--- src/rtl/mem_access_stage_pkg.sv ---
// mem_access_stage_pkg
// Shared constants and types for the memory-access pipeline stage:
//   - default data, register-address and memory-address widths
//   - FSM state encoding for the stage controller
package mem_access_stage_pkg;

  localparam int DSIZE_DEFAULT = 16;
  localparam int ASIZE_DEFAULT = 4;
  localparam int MAW_DEFAULT   = 8;

  // Stage controller states. The codes are fixed so the debug output can be
  // decoded by anything that watches it.
  typedef enum logic [1:0] {
    MS_IDLE = 2'd0,
    MS_BUSY = 2'd1,
    MS_DONE = 2'd2
  } ms_state_e;

endpackage

--- src/rtl/mem_access_stage.sv ---
// mem_access_stage
// Memory-access stage between the EX/MEM register and MEM_WB_stage. It turns
// a load/store into a data-memory transaction, stalls the upstream pipeline
// until the access completes, and presents the write-back fields to MEM/WB.
// A timer aborts an access whose acknowledge never arrives.
//
// Ports:
//   clk, rst            clock, synchronous active-high reset
//   valid_in            EX/MEM holds a real instruction
//   alu_result_in       ALU result; low MAW bits are the memory word address
//   store_data_in       store data
//   waddr_in, wen_in    destination register and its write enable
//   memread_in          load (wins if memwrite_in is also set)
//   memwrite_in         store
//   mem_req/mem_we/mem_addr/mem_wdata  registered memory request fields
//   mem_ack, mem_rdata  one-cycle completion pulse and read data
//   result_out, waddr_out, wen_out, memtoreg_out  to MEM_WB_stage
//   stall_out           freezes PC, IF/ID, ID/EX and EX/MEM
//   mem_err_out         sticky timeout flag, cleared only by rst
//   state_dbg           current controller state (ms_state_e encoding)
//
// Handshake: mem_req rises on entry to BUSY and is held, together with
// mem_we/mem_addr/mem_wdata, unchanged until the cycle in which mem_ack is
// sampled high; mem_req drops the following cycle. mem_ack outside BUSY is
// ignored, and mem_rdata is only sampled in the ack cycle.
module mem_access_stage
  import mem_access_stage_pkg::*;
#(
  parameter int DSIZE   = DSIZE_DEFAULT,
  parameter int ASIZE   = ASIZE_DEFAULT,
  parameter int MAW     = MAW_DEFAULT,
  parameter int TIMEOUT = 15
) (
  input  logic             clk,
  input  logic             rst,
  input  logic             valid_in,
  input  logic [DSIZE-1:0] alu_result_in,
  input  logic [DSIZE-1:0] store_data_in,
  input  logic [ASIZE-1:0] waddr_in,
  input  logic             wen_in,
  input  logic             memread_in,
  input  logic             memwrite_in,
  output logic             mem_req,
  output logic             mem_we,
  output logic [MAW-1:0]   mem_addr,
  output logic [DSIZE-1:0] mem_wdata,
  input  logic             mem_ack,
  input  logic [DSIZE-1:0] mem_rdata,
  output logic [DSIZE-1:0] result_out,
  output logic [ASIZE-1:0] waddr_out,
  output logic             wen_out,
  output logic             memtoreg_out,
  output logic             stall_out,
  output logic             mem_err_out,
  output logic [1:0]       state_dbg
);

  // Timer holds (BUSY cycles elapsed - 1) during BUSY, so hitting TIMEOUT-1
  // without an ack means this is the TIMEOUT-th BUSY cycle.
  localparam logic [7:0] TIMER_LAST = 8'(TIMEOUT - 1);

  ms_state_e        state;
  logic [7:0]       timer;
  logic [DSIZE-1:0] rdata_q;
  logic [ASIZE-1:0] waddr_q;
  logic             wen_q;
  logic             load_q;
  logic             abort_q;
  logic             memop;

  assign memop     = valid_in & (memread_in | memwrite_in);
  assign state_dbg = state;

  always_ff @(posedge clk) begin
    if (rst) begin
      state       <= MS_IDLE;
      timer       <= '0;
      rdata_q     <= '0;
      waddr_q     <= '0;
      wen_q       <= 1'b0;
      load_q      <= 1'b0;
      abort_q     <= 1'b0;
      mem_req     <= 1'b0;
      mem_we      <= 1'b0;
      mem_addr    <= '0;
      mem_wdata   <= '0;
      mem_err_out <= 1'b0;
    end else begin
      case (state)
        MS_IDLE: begin
          if (memop) begin
            mem_addr  <= alu_result_in[MAW-1:0];
            mem_wdata <= store_data_in;
            mem_we    <= ~memread_in;
            load_q    <= memread_in;
            waddr_q   <= waddr_in;
            wen_q     <= wen_in;
            abort_q   <= 1'b0;
            timer     <= '0;
            mem_req   <= 1'b1;
            state     <= MS_BUSY;
          end
        end
        MS_BUSY: begin
          timer <= timer + 8'd1;
          if (mem_ack) begin
            if (load_q) rdata_q <= mem_rdata;
            mem_req <= 1'b0;
            state   <= MS_DONE;
          end else if (timer == TIMER_LAST) begin
            mem_err_out <= 1'b1;
            rdata_q     <= '0;
            abort_q     <= 1'b1;
            mem_req     <= 1'b0;
            state       <= MS_DONE;
          end
        end
        MS_DONE: begin
          state <= MS_IDLE;
        end
        default: begin
          state <= MS_IDLE;
        end
      endcase
    end
  end

  // Output mux: IDLE without a memop is a pure combinational pass-through so
  // ALU instructions see no added latency.
  always_comb begin
    result_out   = alu_result_in;
    waddr_out    = waddr_in;
    wen_out      = wen_in & valid_in;
    memtoreg_out = 1'b0;
    stall_out    = 1'b0;
    case (state)
      MS_IDLE: begin
        if (memop) begin
          stall_out = 1'b1;
          wen_out   = 1'b0;
        end
      end
      MS_BUSY: begin
        stall_out = 1'b1;
        wen_out   = 1'b0;
      end
      MS_DONE: begin
        waddr_out = waddr_q;
        if (load_q) begin
          result_out   = rdata_q;
          memtoreg_out = 1'b1;
          wen_out      = wen_q & ~abort_q;
        end else begin
          result_out = DSIZE'(mem_addr);
          wen_out    = 1'b0;
        end
      end
      default: begin
      end
    endcase
    if (rst) begin
      stall_out = 1'b0;
      wen_out   = 1'b0;
    end
  end

endmodule

--- config.mk ---
export PLATFORM = ihp-sg13g2
export DESIGN_NAME = mem_access_stage
export DESIGN_NICKNAME = d
export VERILOG_FILES = /design/src/rtl/mem_access_stage_pkg.sv /design/src/rtl/mem_access_stage.sv
export SDC_FILE = /design/constraint.sdc
export NUM_CORES = 1
export LEC_CHECK = 0
export BUFFER_PORTS_ARGS = -buffer_cell sg13g2_buf_1
export CAP_MARGIN = 20
export CORE_MARGIN = 20
export CORE_UTILIZATION = 34
export DETAILED_ROUTE_END_ITERATION = 6
export PLACE_DENSITY = 0.62
export SLEW_MARGIN = 20
export SYNTH_ARGS = -nofsm -noshare
export SYNTH_HDL_FRONTEND = slang
export SYNTH_SLANG_ARGS = --single-unit
--- constraint.sdc ---
create_clock -name clk -period 1.6 [get_ports clk]
set_input_delay 0.08 -clock clk [delete_from_list [all_inputs] [get_ports clk]]
set_output_delay 0.08 -clock clk [all_outputs]
set_load 0.05 [all_outputs]
==> qor.csv, run 1 <==
metric,value,unit
status,"finished, violations left",
violations,fanout limit,
cts_made_buffers,17,
yosysSeqAreaShare,50.95,%
drv_cap,0,
required,1520,ps
powerDensity,474.2,mW/mm2
syn_area,0.005770,mm2
period_share,92.45,%
setup.worst_path.class,flip-flop to primary output,
synth-seq-cells,60,
grt_pass1_vias,3231,
syn_avg_cell_area,15.98,um2
dp_hpwl,10830,um
yosys-top-cells-area,"dfrbpq_1, a21oi_1, nand2_1",
worstPathArrival,1400,ps
slew_headroom,90.41,%
synth_top_area_cell,dfrbpq_1,
grt_pass1_wl,21550,um
drc,0,
drive_gt1_share,5.757,%
clock_path_buffers,2,
drv_fanout,1,
track_usage,6.713,%
postCtsSetupBuffers,0,
hold_viol_final,0,
wire_per_inst,23.02,um
yosysMostFrequentCell,nand2_1,
hold_class,primary input to flip-flop,
htree_levels,4,
grt_start_max_net_pins,17,
die_h,170.3,um
post-place-cells,541,
fin_cells,608,
worstMarginPinSlew,240.3,ps
cp-end-kind,primary output,
drt-initial-drc-count,144,
setup_violations,0,
clk_pin_slew,30,ps
finalCoreUtilization,49.83,%
fmax,676.0,MHz
num_tap_cells,0,
p_leak,556.7,nW
ys_types,33,
core-area,0.01623,mm2
place.gp.congestion,0.5278,
cts_root_buf,buf_4,
chipWidth,170.3,um
ys.flop_type,dfrbpq_1,
crit_fanout,8,
n_fill_cell,937,
fin_ws,120.8,ps
pre_cts_ws,400.7,ps
yosysWarnings,1,
critPathLaunchType,flip-flop,
hold_ws,21.56,ps
dr.pass1.iters,4,
syn_inst,361,
die_area,0.02899,mm2
finClkSkew,5.913,ps
finalCriticalPeriod,1479,ps
rows,33,
peakVddDrop,0.002809,V
antenna_found_initial,0,
n_antenna_cell,0,
drt-total-wl,14000,um
final_antenna_net_count,0,
viasPerCell,5.183,
syn2layout_area_growth,40.13,%
synth.top_cell.area_share,50.95,%
reg2reg_slack,380,ps
ios,111,
rsz0062_at_grt,false,
slew_violations,0,
clock_latency,330,ps
vias,3151,
cts_num_sinks,60,
setup_tns,0,ps
grt_remaining_overflow,0,
initial_utilization,35.56,%
fin_nets,665,
netlist_top_cells_count,"nand2_1, a21oi_1, dfrbpq_1",
cts_tree,built,
portBuffers,110,
[where the power goes]
group	internal [mW]	switching (mW)
clock	0.759	0.433
sequential	2.13	0.0310
combinational	0.179	0.305
total	3.06	0.769
[per-stage QoR]
stage / cell area [um2] / total power, mW
floorplan: 6198 / 2.476
global placement: 6904 / 2.582
detailed placement: 6904 / 2.589
CTS: 8069 / 3.857
global route: 8085 / 3.980
finish: 8085 / 3.834
[layer usage]
layer | wire [um] | global-route usage [%] | vias to the layer above
Metal5 | 0 | 0 | -
Metal4 | 263 | 0 | 0
Metal3 | 5682 | 9.803 | 56
Metal2 | 8052 | 18.04 | 1370
Metal1 | - | - | 1725
[final timing paths]
| path | startpoint | end | cells after the start |
|---|---|---|---|
| worst min register to register | mem_err_out$_SDFFE_PP0P_ | mem_err_out$_SDFFE_PP0P_ | 2 |
| worst min-delay path | mem_rdata[7] | rdata_q[7]$_SDFFE_PP0P_ | 3 |
| worst max-delay path | state_dbg[0]$_SDFFE_PP0P_ | result_out[2] | 7 |
| worst max register to register | state_dbg[0]$_SDFFE_PP0P_ | rdata_q[14]$_SDFFE_PP0P_ | 6 |
[cell type report]
type	instances	area [um2]	area share [%]
Clock buffer	17	391.9	4.847
Inverter	12	65.32	0.8079
Sequential cell	60	2939	36.36
Timing Repair Buffer	196	1854	22.94
Clock inverter	4	21.77	0.2693
Tie cell	60	435.5	5.386
Multi-Input combinational cell	259	2377	29.40
[registers in the layout (all words and copies together) (netlist names), 2 cells and up]
name and flops:
mem_addr 8, state_dbg 2, timer 8, waddr_q 4, rdata_q 16, mem_wdata 16
[critical path, stage by stage (launching register included)]
cell	delay (ps)
dfrbpq_1	190
buf_1	170
inv_1	90
nand2_1	100
buf_1	170
nand2_1	80
o21ai_1	40
buf_1	230
[cell families after synthesis]
logic type	synth area share (%)
buffers and inverters	7.800
AND/OR/NAND/NOR	22.30
multiplexers	1.573
other	0.1258
AO/OA/AOI/OAI	17.25
flip-flops	50.95
[timing repair]
| item | in CTS | in global routing |
|---|---|---|
| endpoints found under the setup margin | 0 | 10 |
| hold endpoints to repair | 46 | 0 |
| hold buffers | 46 | 0 |
| gates resized for setup | 0 | 8 |
[cell usage in the layout (no fill, tap or decap), drive strengths merged]
cell type,netlist,layout
a21o,1,1
a21oi,64,64
a22oi,20,20
and2,2,2
and4,2,2
buf,29,167
dfrbpq,60,60
dlygate4sd3,0,46
inv,12,16
mux2,5,5
nand2,74,74
nand2b,4,4
nand3,28,28
nand3b,3,3
nand4,3,3
nor2,7,7
nor2b,13,13
nor3,9,9
nor4,2,2
o21ai,18,18
or2,2,2
or3,1,1
or4,1,1
tiehi,1,60
Note: power is estimated with default switching activity, not from simulation.
==> run 2, diff against run 1 <==
- REMOVE_ABC_BUFFERS: default -> 1
==> run 2 against run 1 <==
Die area stayed put. Hold slack got worse by 4.9 ps. Non-clock buffer count increased by 2. The flow still finishes with violations (fanout limit).
==> qor.csv, run 2 (synthesis results as in run 1) <==
metric,value,unit,change
worstPathArrival,1400,ps,about the same
grt_remaining_overflow,0,,unchanged
fin_ws,124.8,ps,was 120.8 ps
reg2reg_from,state_dbg[1]$_SDFFE_PP0P_,,was state_dbg[0]$_SDFFE_PP0P_
n_fill_cell,972,,was 937
die_h,170.3,um,unchanged
wl_metal2,8210,um,was 8052 um
drt-total-wl,14050,um,"was 14,000 um"
grt_pass1_vias,3274,,"was 3,231"
finClkSkew,10.83,ps,was 5.913 ps
grt_start_max_net_pins,17,,unchanged
cp-startpoint,load_q$_SDFFE_PP0P_,,was state_dbg[0]$_SDFFE_PP0P_
dp_hpwl,10870,um,"was 10,830 um"
multi_input_comb_area,0.002380,mm2,was 0.002377 mm2
largestRegisters,"mem_wdata (16), rdata_q (16)",,unchanged
seq_area,0.002939,mm2,unchanged
cp-end-kind,primary output,,unchanged
initial_utilization,35.56,%,unchanged
slew_headroom,86.53,%,was 90.41%
ios,111,,unchanged
portBuffers,110,,unchanged
cts_num_sinks,60,,unchanged
hold_class,primary input to flip-flop,,unchanged
place.gp.congestion,0.5237,,was 0.5278
drt-initial-drc-count,223,,was 144
final_antenna_net_count,0,,unchanged
pre_cts_ws,361.7,ps,was 400.7 ps
vias,3176,,"was 3,151"
power.total,3.857,mW,was 3.834 mW
n_antenna_cell,0,,unchanged
period_share,92.20,%,was 92.45%
drive_gt1_share,7.213,%,was 5.757%
status,"finished, violations left",,unchanged
critPathLaunchType,flip-flop,,unchanged
finalCriticalPeriod,1475,ps,was 1479 ps
setup_violations,0,,unchanged
peakVddDrop,0.005960,V,was 0.002809 V
clock_path_buffers,2,,unchanged
track_usage,6.819,%,was 6.713%
htree_levels,4,,unchanged
drv_cap,0,,unchanged
dr.pass1.iters,4,,unchanged
cts_root_buf,buf_4,,unchanged
cts_tree,built,,unchanged
fmax,677.9,MHz,was 676.0 MHz
reg2reg_slack,360,ps,was 380 ps
num_tap_cells,0,,unchanged
clock_latency,330,ps,about the same
fin_nets,667,,was 665
setup_tns,0,ps,unchanged
placed_area,0.007016,mm2,was 0.006904 mm2
drc,0,,unchanged
finalCoreUtilization,50.42,%,was 49.83%
hold_viol_final,0,,unchanged
route.metal3.wl,5592,um,was 5682 um
final_common_cell,buf_1,,unchanged
clk_pin_slew,30,ps,about the same
postCtsSetupBuffers,0,,unchanged
min_from,rst,,was mem_rdata[7]
violations,fanout limit,,unchanged
drv_fanout,1,,unchanged
worstMarginPinSlew,337.9,ps,was 240.3 ps
die_area,0.02899,mm2,unchanged
chipWidth,170.3,um,unchanged
wl_metal4,244,um,was 263 um
slew_violations,0,,unchanged
setup.worst_path.class,flip-flop to primary output,,unchanged
core-area,0.01623,mm2,unchanged
syn2layout_area_growth,41.79,%,was 40.13%
grt_pass1_wl,21930,um,"was 21,550 um"
cts_made_buffers,17,,unchanged
antenna_found_initial,0,,unchanged
viasPerCell,5.207,,was 5.183
powerDensity,471.4,mW/mm2,was 474.2 mW/mm2
final_cell_mix,"buf_1, nand2_1, a21oi_1, dfrbpq_1, tiehi",,unchanged
required,1520,ps,about the same
wire_per_inst,23.03,um,was 23.02 um
crit_fanout,8,,unchanged
design_area,0.008181,mm2,was 0.008085 mm2
p_leak,542.9,nW,was 556.7 nW
rows,33,,unchanged
-- run 2: layer usage --
metal   share of wire [%]  track usage [%]
Metal5                  0                0
Metal3                 40            9.779
Metal4                1.7                0
Metal2                 58            18.56
-- run 2: cell type report --
type | count | area share, %
Clock buffer | 17 | 4.790
Inverter | 12 | 0.7984
Clock inverter | 4 | 0.2661
Timing Repair Buffer | 198 | 23.80
Tie cell | 60 | 5.323
Sequential cell | 60 | 35.93
Multi-Input combinational cell | 259 | 29.10
-- run 2: worst paths after layout --
path	cells after the start	endpoint
hold reg to reg	2	mem_wdata[10]$_SDFFE_PP0P_
setup / recovery	5	result_out[7]
setup reg to reg	6	mem_wdata[5]$_SDFFE_PP0P_
hold / removal	2	rdata_q[3]$_SDFFE_PP0P_
-- run 2: timing repair --
action / CTS / global route
gates resized for setup: 0 / 7
hold buffers: 44 / 1
setup endpoints to repair: 0 / 9
endpoints found under the hold margin: 44 / 1
-- run 2: per-stage QoR --
| stage | hold slack [ps] | instances |
|---|---|---|
| 2_1_floorplan | 129.9 | 391 |
| 3_3_place_gp | 246.0 | 544 |
| 3_5_place_dp | 249.3 | 544 |
| 4_1_cts | 0.04846 | 609 |
| 5_1_grt | 5.890 | 610 |
| 6_report | 16.67 | 610 |
-- run 2: worst max-delay path, stage by stage (launching register included) --
cell      delay (ps)
dfrbpq_1         240
buf_1            210
buf_1            190
a21oi_1          120
o21ai_1          130
buf_2            180
-- run 2: power breakdown --
group	internal [mW]	switching [mW]
logic	0.189	0.306
registers	2.13	0.0319
clock network	0.759	0.443
total	3.07	0.782
==> run 3, diff against run 2 <==
- clock period: 1.6 -> 1.7 ns (I/O delays scaled with it)
==> run 3 against run 2 <==
Wire length fell by 1.2%. Critical endpoint is now rdata_q[11]$_SDFFE_PP0P_. Sequential power fell by 6%. Global-route usage down 0.076 points. The run still ends with fanout limit unresolved. Combinational power is 7.7% lower. Critical path type is now flip-flop to flip-flop. Hold slack got worse by 0.60 ps. Total power down 6.3%. Non-clock buffer count increased by 3. Clock-buffer cell count unchanged. Sequential share of layout area is 0.22 points higher. Design area is 0.62% lower. Die area is the same.
==> qor.csv, run 3 (synthesis results as in run 1) <==
metric,value,unit,change
drc,0,,unchanged
post-place-cells,543,,was 544
cts_root_buf,buf_4,,unchanged
worstPathArrival,1820,ps,was 1400 ps
critPathLaunchType,flip-flop,,unchanged
core-area,0.01623,mm2,unchanged
drt-initial-drc-count,128,,was 223
cp-startpoint,timer[2]$_SDFFE_PP0P_,,was load_q$_SDFFE_PP0P_
grt_use_metal3,10.18,%,was 9.779%
hold_class,primary input to flip-flop,,unchanged
n_antenna_cell,0,,unchanged
period_share,94.82,%,
portBuffers,110,,unchanged
p_leak,547.4,nW,was 542.9 nW
clock_latency,330,ps,about the same
dr.pass1.iters,4,,unchanged
final_common_cell,buf_1,,unchanged
use_metal4,0,%,unchanged
dp_hpwl,10770,um,"was 10,870 um"
drive_gt1_share,5.057,%,was 7.213%
setup_violations,0,,unchanged
fmax,620.4,MHz,
cts_num_sinks,60,,unchanged
r2r_cells,6,,unchanged
status,"finished, violations left",,unchanged
finalCriticalPeriod,1612,ps,
wire_per_inst,22.64,um,was 23.03 um
grt-busiest-layer,Metal2,,unchanged
slew_headroom,84.83,%,was 86.53%
die_area,0.02899,mm2,unchanged
num_tap_cells,0,,unchanged
viasPerCell,5.223,,was 5.207
drv_cap,0,,unchanged
ios,111,,unchanged
grt_pass1_wl,21900,um,"was 21,930 um"
chipWidth,170.3,um,unchanged
htree_levels,4,,unchanged
antenna_found_initial,0,,unchanged
grt_remaining_overflow,0,,unchanged
final_cell_mix,"buf_1, nand2_1, a21oi_1, dfrbpq_1, tiehi",,unchanged
reg2reg_slack,90,ps,was 360 ps
largestRegisters,"mem_wdata (16), rdata_q (16)",,unchanged
hold_viol_final,0,,unchanged
clock_path_buffers,2,,unchanged
powerDensity,444.3,mW/mm2,was 471.4 mW/mm2
violations,fanout limit,,unchanged
initial_utilization,35.56,%,unchanged
rsz0062_at_grt,false,,
crit_fanout,8,,unchanged
grt_start_max_net_pins,17,,unchanged
die_h,170.3,um,unchanged
cts_made_buffers,17,,unchanged
track_usage,6.744,%,was 6.819%
reg2reg_from,timer[2]$_SDFFE_PP0P_,,was state_dbg[1]$_SDFFE_PP0P_
fin_cells,613,,was 610
required,1910,ps,was 1520 ps
drv_fanout,1,,unchanged
slew_violations,0,,unchanged
min_path_cells,3,,was 2
syn2layout_area_growth,40.91,%,was 41.79%
worstMarginPinSlew,380.5,ps,was 337.9 ps
place.gp.congestion,0.5204,,was 0.5237
metal2_usage,17.69,%,was 18.56%
hold_ws,16.07,ps,was 16.67 ps
setup.worst_path.class,flip-flop to flip-flop,,was flip-flop to primary output
clk_pin_slew,30,ps,about the same
crit_path_end,rdata_q[11]$_SDFFE_PP0P_,,was result_out[7]
worstReg2RegEnd,rdata_q[11]$_SDFFE_PP0P_,,was mem_wdata[5]$_SDFFE_PP0P_
rows,33,,unchanged
cp-end-kind,flip-flop,,was primary output
final_antenna_net_count,0,,unchanged
fin_nets,670,,was 667
drt-total-wl,13880,um,"was 14,050 um"
vias,3202,,"was 3,176"
finClkSkew,2.388,ps,was 10.83 ps
cts_tree,built,,unchanged
grt_pass1_vias,3349,,"was 3,274"
peakVddDrop,0.01031,V,was 0.005960 V
run 3: changes by cell type in the layout (fill, tap and decap cells not counted):
cell and delta:
buf_1 +14, dlygate4sd3_1 +2, buf_4 +1, buf_2 -9, buf_8 -5
run 3: critical path, stage by stage (launching register included):
cell and delay, ps:
dfrbpq_1 250, nand3b_1 150, or4_1 360, buf_1 190, nand3_1 70, a21oi_1 70, dlygate4sd3_1 400
run 3: routing by layer:
metal | routed length [um] | up-vias
Metal1 | - | 1740
Metal4 | 232 | 0
Metal5 | 0 | -
Metal2 | 7866 | 1426
Metal3 | 5782 | 36
run 3: area by class of cell:
type / instances / area (um2)
flip-flops and latches: 60 / 2939
clock inverters: 4 / 21.77
tie cells: 60 / 435.5
clock buffers: 17 / 391.9
multi-input cells: 259 / 2380
inverters: 12 / 65.32
fillers: 957 / 8096
repair buffers: 201 / 1896
run 3: timing repair:
item,in CTS,in global routing
endpoints found under the hold margin,43,2
setup buffers,0,2
hold buffers,45,2
setup endpoints to repair,0,10
gates resized for setup,0,2
run 3: metrics by stage:
stage | worst slack, ps | setup TNS [ps] | power (mW) | area (um2) | util, %
finish | 88.06 | 0 | 3.612 | 8130 | 50.11
global route | 0.04263 | 0 | 3.747 | 8130 | 50.11
CTS | 68.27 | 0 | 3.642 | 8076 | 49.77
detailed placement | 430.5 | 0 | 2.439 | 6927 | 42.69
global placement | 472.7 | 0 | 2.434 | 6927 | 42.69
floorplan | -203.1 | -203.1 | 2.288 | 5813 | -
run 3: worst min-delay path by stage:
stage / to / start
5_1_grt: rdata_q[3]$_SDFFE_PP0P_ / mem_rdata[3]
3_3_place_gp: mem_wdata[9]$_SDFFE_PP0P_ / store_data_in[9]
2_1_floorplan: rdata_q[14]$_SDFFE_PP0P_ / rst
6_report: rdata_q[3]$_SDFFE_PP0P_ / mem_rdata[3]
3_5_place_dp: mem_wdata[0]$_SDFFE_PP0P_ / store_data_in[0]
4_1_cts: rdata_q[3]$_SDFFE_PP0P_ / mem_rdata[3]
run 3: report_power, final:
group	switching (mW)	internal, mW
logic	0.287	0.170
clock network	0.409	0.714
registers	0.0296	2.00
